### src/rtl/soundgen_pkg.sv
// rtl/soundgen_pkg.sv - shared constants, waveform encodings and LFSR step for the sound generator
package soundgen_pkg;

    localparam int DEF_N     = 8;
    localparam int DEF_ACC_W = 16;

    localparam logic [15:0] LFSR_SEED = 16'hACE1;

    typedef enum logic [1:0] {
        WAVE_SQUARE = 2'b00,
        WAVE_SAW    = 2'b01,
        WAVE_TRI    = 2'b10,
        WAVE_NOISE  = 2'b11
    } wave_e;

    // Fibonacci step for x^16+x^14+x^13+x^11+1, shifting right
    function automatic logic [15:0] lfsr_next(input logic [15:0] s);
        return {s[0] ^ s[2] ^ s[3] ^ s[5], s[15:1]};
    endfunction

endpackage

### src/rtl/lfsr16.sv
// rtl/lfsr16.sv - 16-bit maximal-length noise LFSR, seeded on reset, advanced on i_step
module lfsr16
    import soundgen_pkg::*;
(
    input  logic        clk,
    input  logic        rst_n,
    input  logic        i_step,
    output logic [15:0] o_state
);

    logic [15:0] r_state;

    always_ff @(posedge clk or negedge rst_n) begin
        if (!rst_n) begin
            r_state <= LFSR_SEED;
        end else if (i_step) begin
            r_state <= lfsr_next(r_state);
        end
    end

    assign o_state = r_state;

endmodule

### src/rtl/tone_gen.sv
// rtl/tone_gen.sv - phase-accumulator tone source emitting one attenuated duty value per PWM frame
module tone_gen
    import soundgen_pkg::*;
#(
    parameter int N     = DEF_N,
    parameter int ACC_W = DEF_ACC_W
) (
    input  logic             clk,
    input  logic             rst_n,
    input  logic             en,
    input  logic [ACC_W-1:0] freq_word,
    input  logic [1:0]       wave_sel,
    input  logic [2:0]       atten,
    output logic [N-1:0]     sample_out,
    output logic             sample_valid,
    output logic             frame_start
);

    localparam logic [N-1:0] MIDSCALE = {1'b1, {(N-1){1'b0}}};

    logic [N-1:0]     r_fcnt;
    logic [ACC_W-1:0] r_phase;
    logic [N-1:0]     r_sample;
    logic             r_valid;

    logic             w_tick;
    logic             w_step;
    logic [15:0]      w_lfsr;
    logic [ACC_W-1:0] w_phase_nxt;
    logic [N-1:0]     w_p;
    logic [N-1:0]     w_tri;
    logic [N-1:0]     w_raw;
    logic [N-1:0]     w_shaped;

    assign w_tick = (r_fcnt == {N{1'b1}});
    assign w_step = w_tick & en;

    lfsr16 u_lfsr (
        .clk     (clk),
        .rst_n   (rst_n),
        .i_step  (w_step),
        .o_state (w_lfsr)
    );

    // The sample is formed from the values being captured at the tick edge,
    // so configuration inputs only matter on the last cycle of a frame.
    assign w_phase_nxt = r_phase + freq_word;
    assign w_p         = w_phase_nxt[ACC_W-1 -: N];
    assign w_tri       = {w_p[N-2:0], 1'b0};

    always_comb begin
        w_raw = '0;
        case (wave_e'(wave_sel))
            WAVE_SQUARE: w_raw = w_p[N-1] ? '0 : '1;
            WAVE_SAW:    w_raw = w_p;
            WAVE_TRI:    w_raw = w_p[N-1] ? ~w_tri : w_tri;
            WAVE_NOISE:  w_raw = N'(lfsr_next(w_lfsr));
        endcase
    end

    assign w_shaped = w_raw >> atten;

    always_ff @(posedge clk or negedge rst_n) begin
        if (!rst_n) begin
            r_fcnt   <= '0;
            r_phase  <= '0;
            r_sample <= MIDSCALE;
            r_valid  <= 1'b0;
        end else begin
            r_fcnt  <= r_fcnt + N'(1);
            r_valid <= w_tick;
            if (w_step) begin
                r_phase <= w_phase_nxt;
            end
            if (w_tick) begin
                r_sample <= en ? w_shaped : MIDSCALE;
            end
        end
    end

    assign sample_out   = r_sample;
    assign sample_valid = r_valid;
    assign frame_start  = (r_fcnt == '0);

endmodule

### config.mk
export PLATFORM = asap7
export DESIGN_NAME = tone_gen
export DESIGN_NICKNAME = d
export VERILOG_FILES = /design/src/rtl/soundgen_pkg.sv /design/src/rtl/lfsr16.sv /design/src/rtl/tone_gen.sv
export SDC_FILE = /design/constraint.sdc
export NUM_CORES = 1
export LEC_CHECK = 0
export BUFFER_PORTS_ARGS = -buffer_cell BUFx2_ASAP7_75t_R
export CAP_MARGIN = 40
export CORE_AREA = 1 1 11.1 11.3
export CORNER = BC
export CTS_BUF_LIST = BUFx8_ASAP7_75t_R
export CTS_CLUSTER_SIZE = 16
export DETAILED_ROUTE_END_ITERATION = 7
export DIE_AREA = 0 0 12.1 12.3
export GPL_TIMING_DRIVEN = 1
export PLACE_DENSITY = 0.88
export SLEW_MARGIN = 20
export SYNTH_ARGS = -nofsm -noshare
export SYNTH_HDL_FRONTEND = slang
export SYNTH_SLANG_ARGS = --single-unit
### constraint.sdc
# times in ps, capacitances in fF
create_clock -name clk -period 310 [get_ports clk]
set_clock_uncertainty 15 [all_clocks]
set_input_delay 31 -clock clk [delete_from_list [all_inputs] [get_ports clk]]
set_output_delay 31 -clock clk [all_outputs]
set_load 5 [all_outputs]
==> results.json, run 1 <==
{
  "worstSkewPairLatency_ps": 38,
  "grt_setup_unrepaired": "yes",
  "p_per_area_nw_per_um2": 6870,
  "synth_area_sq_um": 55.3,
  "violations": "negative setup slack",
  "syn2layout_area_growth_pct": 21.2,
  "relSlewSlack": 0.593,
  "worst_setup_path_start_kind": "flip-flop",
  "synth-async-reset-ratio": 1.00,
  "viasPerCell": 6.92,
  "io_buffers": 33,
  "boundaryPins": 34,
  "yosys.area.top_type": "DFFASRHQNx1",
  "cts_made_buffers": 5,
  "placed_cells": 587,
  "status": "finished, violations left",
  "setup_violations": 8,
  "detail-route-antenna-nets": 0,
  "hpwl_um": 852,
  "cts.sinks": 49,
  "instances_no_fill": 599,
  "finalNetCount": 549,
  "fin_crit_ps": 336,
  "yosysTopAreaCellShare": 0.336,
  "num_antenna_cells": 0,
  "grt_pass1_wl_um": 1780,
  "max_freq_mhz": 2980,
  "die-width_um": 12.1,
  "die_height_um": 12.3,
  "cp-end-kind": "flip-flop",
  "drt-pass1-iter-count": 4,
  "fin_crit_sh": 1.08,
  "drc": 0,
  "synth-simple-area-share": 0.217,
  "root_buffer": "BUFx8",
  "h-tree-depth": 2,
  "ir_worst_vdd_uv": 2990,
  "postPlaceCellArea_sq_um": 65.5,
  "routedWlPerCell_um": 1.77,
  "die-area_sq_um": 149,
  "crit_required_ps": 330,
  "hp-class": "input pin to asynchronous set/reset pin",
  "ys_top_cells_by_area": "DFFASRHQNx1 34%, XNOR2x2 8.7%, AND3x1 4.9%",
  "start_util": 0.551,
  "synthAdderAreaFrac": 0.0132,
  "finalPower_uw": 460,
  "avgSynthCellArea_sq_um": 0.140,
  "worst_slack_ps": -25.7,
  "crit_fanout": 4,
  "synth-xor-area-share": 0.126,
  "leakage_nw": 41.5,
  "gp_congestion": 0.571,
  "rows": 37,
  "final_cell_area_sq_um": 67.0,
  "clk_pin_slew_ps": 14,
  "worstSetupPathType": "flip-flop to flip-flop",
  "clockBufferDepth": 2,
  "drive_gt1_frac": 0.421,
  "num_vias": 4143,
  "drv_cap": 0,
  "wl_um": 1060,
  "grt_start_max_net_pins": 33,
  "worst_pin_slew_ps": 130,
  "grt_usage": 0.0902,
  "ys.warnings.count": 1,
  "synth_comb_area_leader": "compound AO/OA/AOI/OAI gates",
  "final_hold_viol_count": 0,
  "yosys_most_used_dff": "DFFASRHQNx1",
  "arrival_ps": 356,
  "grt_pass1_vias": 3958,
  "synth_compound_area_frac": 0.256,
  "grt_overflow": 0,
  "drt_iter0_markers": 143,
  "synth_cells": 395,
  "ys_seq_elements": 49,
  "core_sq_um": 100,
  "yosysSeqAreaShare": 0.336,
  "tritoncts": "built",
  "ys_types": 41,
  "drv_slew": 0
}
-- cell usage after synthesis (all sizes together), types with 13 or more instances --
master and number:
AO21 19, AND3 32, DFFASRHQN 49, AND2 29
AOI21 14, BUF 13, XNOR2 33, OA21 19
INV 43, NAND2 18
-- placed cells by master, fill, tap and decap left out, drive strengths merged, types with 10 or more instances in the layout --
cell       count
OA21          19
DFFASRHQN     49
AOI21         14
AND2          29
AND3          32
NOR2          10
TIEHI         49
BUF           92
XNOR2         33
INV           46
NAND2         18
AO221         10
AND4          10
AO21          19
XOR2          10
-- path summary, 6_finish.rpt --
check                                    from                 end  slack, ps  depth (start not counted)
setup / recovery                   r_phase[0]       sample_out[3]        -26                         14
hold / removal                          rst_n         r_phase[15]          6                          2
setup reg to reg                   r_phase[0]       sample_out[3]        -26                         14
hold reg to reg            u_lfsr.o_state[10]  u_lfsr.o_state[10]         24                          1
max in group asynchronous               rst_n   u_lfsr.o_state[7]        216                          2
min in group clk                 freq_word[0]          r_phase[0]          7                          3
-- worst max-delay path: stages (launching register included) --
cell and delay, ps:
DFFASRHQNx1 44, INVx1 10, AND2x2 16, FAx1 19, INVx1 11, MAJx2 21
MAJx2 23, AOI22x1 14, OA211x2 22, XOR2x2 29, AOI211x1 15, OR3x1 25
AND2x2 19, AO222x2 29, AO21x2 18
-- where the power goes --
group	internal (mW)	switching [mW]
clock	0.0797	0.0886
sequential	0.169	0
combinational	0.0593	0.0641
total	0.308	0.153
-- repair_timing --
item	4_1_cts	5_1_grt
setup buffers	2	1
hold buffers	1	0
pin swaps	3	1
resized for setup	0	2
cloned	0	0
hold endpoints to repair	7	0
setup endpoints to repair	8	19
-- layer usage --
| layer | vias up | track usage | wire [um] |
|---|---|---|---|
| M3 | 231 | 0.194 | 556 |
| M5 | 0 | 0.0238 | 28 |
| M2 | 2279 | 0.195 | 373 |
| M7 | - | 0 | 0 |
| M1 | 1604 | - | - |
| M6 | 0 | 0 | 0 |
| M4 | 29 | 0.0242 | 100 |
-- sequential cells by signal (all words and copies together), names as in the netlist --
register	count
r_fcnt	8
r_phase	16
sample_out	8
sample_valid	1
u_lfsr.o_state	16
-- cell type report --
| type | instances | area (sq um) |
|---|---|---|
| multi-input combinational | 289 | 33.8 |
| fill | 478 | 33.3 |
| sequential | 49 | 18.6 |
| timing repair buffer | 87 | 7.26 |
| tap | 74 | 2.16 |
| tie | 49 | 2.14 |
| inverter | 43 | 1.90 |
| clock buffer | 5 | 0.875 |
| clock inverter | 3 | 0.262 |
-- metrics by stage --
step,setup slack [ps],hold WS (ps),TNS [ps],utilization
global route,-34.5,5.94,-204,0.668
floorplan,-16.7,-9.79,-60.9,-
CTS,-25.2,6.02,-130,0.666
finish,-25.7,5.85,-136,0.668
global placement,-18.2,23.4,-84.2,0.653
detailed placement,-26.1,23.7,-135,0.653
-- cell families (layout without fill, tap and decap cells) --
family | Yosys count | in the layout
fa+ha+maj | 5 | 5
xor+xnor | 43 | 43
other cells | 1 | 49
buf+inv | 56 | 138
flops | 49 | 49
compound gates | 113 | 113
simple gates | 128 | 128
Power figures use the tool's default switching activity.
==> run 2: changes to the inputs <==
==> config.mk (replaced) <==
export PLATFORM = asap7
export DESIGN_NAME = tone_gen
export DESIGN_NICKNAME = d
export VERILOG_FILES = /design/src/rtl/soundgen_pkg.sv /design/src/rtl/lfsr16.sv /design/src/rtl/tone_gen.sv
export SDC_FILE = /design/constraint.sdc
export NUM_CORES = 1
export LEC_CHECK = 0
export ABC_AREA = 1
export BUFFER_PORTS_ARGS = -buffer_cell BUFx2_ASAP7_75t_R
export CAP_MARGIN = 40
export CORE_AREA = 1 1 12 12.2
export CORNER = BC
export CTS_CLUSTER_SIZE = 16
export DETAILED_ROUTE_END_ITERATION = 7
export DIE_AREA = 0 0 13 13.2
export GPL_TIMING_DRIVEN = 1
export PLACE_DENSITY = 0.88
export SLEW_MARGIN = 10
export SYNTH_ARGS = -nofsm -noshare
export SYNTH_HDL_FRONTEND = slang
export SYNTH_SLANG_ARGS = --single-unit
==> results.json, run 2 <==
{
  "status": "finished, violations left",
  "violations": "negative hold slack, negative setup slack",
  "drv_slew": 0,
  "finalNetCount": 663,
  "ys_types": 33,
  "worst_slack_ps": -2.80,
  "ys.warnings.count": 1,
  "clockBufferDepth": 2,
  "relSlewSlack": 0.604,
  "syn2layout_area_growth_pct": 16.4,
  "worst_pin_slew_ps": 127,
  "gp_congestion": 0.555,
  "post-synth-top-count-cell": "OAI21x1",
  "ys_top_cells_by_area": "DFFASRHQNx1 28%, OAI21x1 13%, NAND2x1 8.4%",
  "yosysSeqAreaShare": 0.284,
  "p_int_uw": 293,
  "arrival_ps": 329,
  "synthTopCellsByCount": "72 x OAI21x1, 70 x INVx1, 63 x NAND2x1, 63 x NOR2x1, 49 x DFFASRHQNx1",
  "h-tree-depth": 2,
  "synth_area_sq_um": 65.4,
  "grtUsagem4": 0.0215,
  "tritoncts": "built",
  "drt-pass1-iter-count": 4,
  "synth_cells": 519,
  "hpwl_um": 960,
  "max_freq_mhz": 3200,
  "setup_violations": 1,
  "clock_power_share": 0.319,
  "globalRoutem2Util": 0.210,
  "grt_pass1_wl_um": 2010,
  "ir_worst_vdd_uv": 3730,
  "start_util": 0.539,
  "clk_pin_slew_ps": 23,
  "p_sw_uw": 186,
  "crit_fanout": 4,
  "cp-end-kind": "flip-flop",
  "crit_required_ps": 327,
  "hp-class": "input pin to asynchronous set/reset pin",
  "viasPerCell": 6.45,
  "grt_pass1_vias": 4440,
  "ys_seq_elements": 49,
  "routedWlPerCell_um": 1.73,
  "detail-route-antenna-nets": 0,
  "swShare": 0.389,
  "layout_common_cells": "72 x OAI21x1, 67 x INVx1, 63 x NOR2x1, 61 x NAND2x1",
  "final_cell_area_sq_um": 76.1,
  "cts.sinks": 49,
  "root_buffer": "BUFx4",
  "die-area_sq_um": 172,
  "worstSetupPathType": "flip-flop to flip-flop",
  "cts_made_buffers": 5,
  "grtUsagem3": 0.185,
  "postPlaceCellArea_sq_um": 72.3,
  "p_per_area_nw_per_um2": 6290,
  "grt_usage": 0.0886,
  "drt_iter0_markers": 86,
  "worstSkewPairLatency_ps": 45,
  "grt_start_max_net_pins": 35,
  "wl_um": 1240,
  "avgSynthCellArea_sq_um": 0.126,
  "core_sq_um": 121,
  "drv_cap": 0,
  "yosys.area.top_type": "DFFASRHQNx1",
  "synth-async-reset-ratio": 1.00,
  "p_comb_frac": 0.325,
  "fin_crit_ps": 313,
  "drc": 0,
  "yosys_most_used_dff": "DFFASRHQNx1",
  "worst_setup_path_start_kind": "flip-flop",
  "num_vias": 4650,
  "rows": 41,
  "boundaryPins": 34,
  "num_antenna_cells": 0,
  "globalRoute.busiestLayer": "M2",
  "final_hold_viol_count": 1,
  "grt_setup_unrepaired": "yes",
  "die-width_um": 13,
  "layout_commonest_cell": "OAI21x1",
  "seq_power_share": 0.356,
  "io_buffers": 33,
  "drive_gt1_frac": 0.252,
  "fin_crit_sh": 1.01,
  "die_height_um": 13.2,
  "leakage_nw": 46.8,
  "grt_overflow": 0,
  "yosysTopAreaCellShare": 0.284,
  "holdWs_ps": -1.31
}
## run 2: final cells by class
| type | instances | area, sq um |
|---|---|---|
| Fill cell | 605 | 45.2 |
| Multi-Input combinational cell | 374 | 41.2 |
| Sequential cell | 49 | 18.6 |
| Timing Repair Buffer | 85 | 7.26 |
| Inverter | 74 | 3.37 |
| Tap cell | 82 | 2.39 |
| Tie cell | 49 | 2.14 |
| Clock buffer | 6 | 0.744 |
| Clock inverter | 2 | 0.394 |
## run 2: final timing paths
check / from / end / slack, ps / depth (start not counted)
max: r_phase[0] / sample_out[2] / -3 / 18
min: rst_n / u_lfsr.o_state[12] / -1 / 2
max reg2reg: r_phase[0] / sample_out[2] / -3 / 18
min reg2reg: u_lfsr.o_state[13] / u_lfsr.o_state[12] / 24 / 1
max in group asynchronous: rst_n / r_phase[3] / 206 / 3
min in group clk: en / u_lfsr.o_state[11] / 2 / 3
## run 2: per-stage QoR
stage / setup TNS, ps / power (mW) / cells / setup WS, ps / utilization
final: -2.80 / 0.479 / 721 / -2.80 / 0.627
after detailed placement: -45.5 / 0.323 / 688 / -10.7 / 0.596
after global routing: -43.7 / 0.495 / 721 / -11.3 / 0.627
after global placement: -4.43 / 0.322 / 688 / -2.22 / 0.596
after CTS: -0.0669 / 0.478 / 712 / -0.0669 / 0.620
after floorplan: 0 / 0.295 / 567 / 3.70 / -
## run 2: what timing repair did
| action | in CTS | in global routing |
|---|---|---|
| pin swaps | 12 | 18 |
| cloned | 1 | 0 |
| hold endpoints to repair | 26 | 0 |
| setup buffers | 12 | 9 |
| resized for setup | 3 | 3 |
| endpoints found under the setup margin | 8 | 8 |
| hold buffers | 3 | 0 |
## run 2: kinds of logic (layout without fill, tap and decap cells)
| group | after synthesis | after routing | share of synthesized area |
|---|---|---|---|
| compound gates | 154 | 154 | 0.260 |
| other cells | 1 | 49 | 0.000669 |
| flops | 49 | 49 | 0.284 |
| buf+inv | 96 | 167 | 0.0889 |
| fa+ha+maj | 1 | 1 | 0.00312 |
| xor+xnor | 44 | 44 | 0.109 |
| simple gates | 174 | 175 | 0.254 |
## run 2: routing by layer
layer,vias to the layer above,routed length [um]
M4,21,120
M5,0,21
M7,-,0
M3,238,660
M1,1831,-
M2,2560,441
M6,0,0
## run 2: power by group through the flow
stage / sequential, mW / combinational (mW) / clock (mW)
floorplan: 0.176 / 0.119 / 0
CTS: 0.171 / 0.152 / 0.155
global route: 0.171 / 0.162 / 0.162
finish: 0.171 / 0.156 / 0.153
detailed placement: 0.176 / 0.147 / 0
global placement: 0.176 / 0.145 / 0
## run 2: worst max-delay path: stages, from the launching register on
cell and delay, ps:
DFFASRHQNx1 45, INVx2 10, NAND2x2 11, INVx2 7
FAx1 19, INVx1 11, NAND2x1 16, NOR2x1 12
OAI21x1 14, BUFx3 17, OAI21x1 7, XOR2x2 26
AND2x2 18, NOR2x1 12, OAI21x1 11, AND2x2 18
AOI21x1 9, NAND2x1 9, NAND2x1 8
==> run 3: changes to the inputs <==
--- a/config.mk
+++ b/config.mk
@@ -15,6 +15,7 @@
 export DIE_AREA = 0 0 13 13.2
 export GPL_TIMING_DRIVEN = 1
 export PLACE_DENSITY = 0.88
+export REMOVE_ABC_BUFFERS = 1
 export SLEW_MARGIN = 10
 export SYNTH_ARGS = -nofsm -noshare
 export SYNTH_HDL_FRONTEND = slang
==> results.json, run 3 (synthesized netlist as in run 2, its figures left out) <==
{
  "post-place-ws_ps": -1.29,
  "root_buffer": "BUFx4",
  "status": "finished, violations left",
  "routedWlPerCell_um": 1.71,
  "grt_setup_unrepaired": "yes",
  "io_buffers": 33,
  "syn2layout_area_growth_pct": 14.2,
  "clockBufferDepth": 2,
  "fin_crit_ps": 313,
  "drv_slew": 0,
  "start_util": 0.539,
  "ir_worst_vdd_uv": 2680,
  "fin_crit_sh": 1.01,
  "setup_violations": 2,
  "finalNetCount": 653,
  "grt_overflow": 0,
  "p_comb_frac": 0.326,
  "worst_pin_slew_ps": 119,
  "tritoncts": "built",
  "instances_no_fill": 711,
  "core_sq_um": 121,
  "seq_power_share": 0.367,
  "die_height_um": 13.2,
  "h-tree-depth": 2,
  "cp-end-kind": "flip-flop",
  "drv_cap": 0,
  "boundaryPins": 34,
  "rows": 41,
  "worst_setup_path_start_kind": "flip-flop",
  "crit_fanout": 5,
  "p_sw_uw": 192,
  "drc": 0,
  "clk_pin_slew_ps": 26,
  "gp_congestion": 0.550,
  "detail-route-antenna-nets": 0,
  "relSlewSlack": 0.628,
  "violations": "negative hold slack, negative setup slack",
  "p_int_uw": 273,
  "num_antenna_cells": 0,
  "ff_latch_area_sq_um": 18.6,
  "placed_cells": 685,
  "die-area_sq_um": 172,
  "num_vias": 4667,
  "multi_input_area_sq_um": 41.0,
  "grt_start_max_net_pins": 33,
  "die-width_um": 13,
  "finalPower_uw": 465,
  "clock_power_share": 0.307,
  "layout_common_cells": "72 x OAI21x1, 70 x INVx1, 63 x NOR2x1, 62 x NAND2x1",
  "p_per_area_nw_per_um2": 6220,
  "final_cell_area_sq_um": 74.7,
  "arrival_ps": 331,
  "hp-class": "input pin to asynchronous set/reset pin",
  "viasPerCell": 6.56,
  "drt-pass1-iter-count": 3,
  "hpwl_um": 985,
  "crit_required_ps": 328,
  "worstSetupPathType": "flip-flop to flip-flop",
  "worstSkewPairLatency_ps": 47,
  "drt_iter0_markers": 87,
  "fin_util": 0.616,
  "postPlaceCellArea_sq_um": 72.1,
  "fin_tns_setup_ps": -5.86,
  "final_hold_viol_count": 6,
  "grt_usage": 0.0891,
  "max_freq_mhz": 3190,
  "holdWs_ps": -2.31,
  "grt_pass1_vias": 4547,
  "fill_cells": 631,
  "cts.sinks": 49,
  "wl_um": 1220,
  "swShare": 0.414,
  "cts_made_buffers": 5,
  "grt_pass1_wl_um": 2030,
  "drive_gt1_frac": 0.234,
  "worst_slack_ps": -3.11,
  "layout_commonest_cell": "OAI21x1",
  "leakage_nw": 45.0
}
==> run 3: per-layer routing <==
layer	GRT usage	wire (um)
M2	0.201	429
M3	0.192	653
M4	0.0189	105
M5	0.0205	29
M6	0	0
M7	0	0
==> run 3: final timing paths <==
path,from,slack [ps],cells past startpoint,to
worst max-delay path,r_phase[8],-3,14,sample_out[1]
worst min-delay path,rst_n,-2,2,r_fcnt[5]
worst max register to register,r_phase[8],-3,14,sample_out[1]
worst min register to register,u_lfsr.o_state[10],22,1,u_lfsr.o_state[9]
max in group asynchronous,rst_n,213,3,u_lfsr.o_state[6]
min in group clk,freq_word[0],8,4,r_phase[0]
==> run 3: final cells by class <==
class | count | share of cell area
Sequential cell | 49 | 0.249
Tap cell | 82 | 0.0320
Timing Repair Buffer | 76 | 0.0829
Clock inverter | 3 | 0.00741
Multi-Input combinational cell | 373 | 0.549
Inverter | 74 | 0.0445
Tie cell | 49 | 0.0287
Clock buffer | 5 | 0.00683
==> run 3: critical path: stages, from the launching register on <==
cell	delay (ps)
DFFASRHQNx1	62
XNOR2x1	29
NAND2x1	19
INVx1	14
NAND2x1	17
NOR2x1	15
NAND2x1	17
NAND2x1	9
XOR2x2	27
NAND2x1	7
NAND2x1	13
OAI21x1	13
NOR2x1	17
OAI21x1	10
NAND3x1	15
==> run 3: repair_timing <==
action | 4_1_cts | 5_1_grt
resized for setup | 0 | 1
pin swaps | 8 | 2
cloned | 0 | 0
setup buffers | 12 | 0
endpoints found under the hold margin | 25 | 1
endpoints found under the setup margin | 2 | 8
hold buffers | 5 | 1
==> run 3: power by group through the flow <==
stage / Combinational [mW] / Clock (mW) / Sequential [mW]
2_1_floorplan: 0.112 / 0 / 0.176
3_3_place_gp: 0.145 / 0 / 0.176
3_5_place_dp: 0.147 / 0 / 0.176
4_1_cts: 0.150 / 0.146 / 0.170
5_1_grt: 0.158 / 0.152 / 0.171
6_report: 0.152 / 0.143 / 0.171
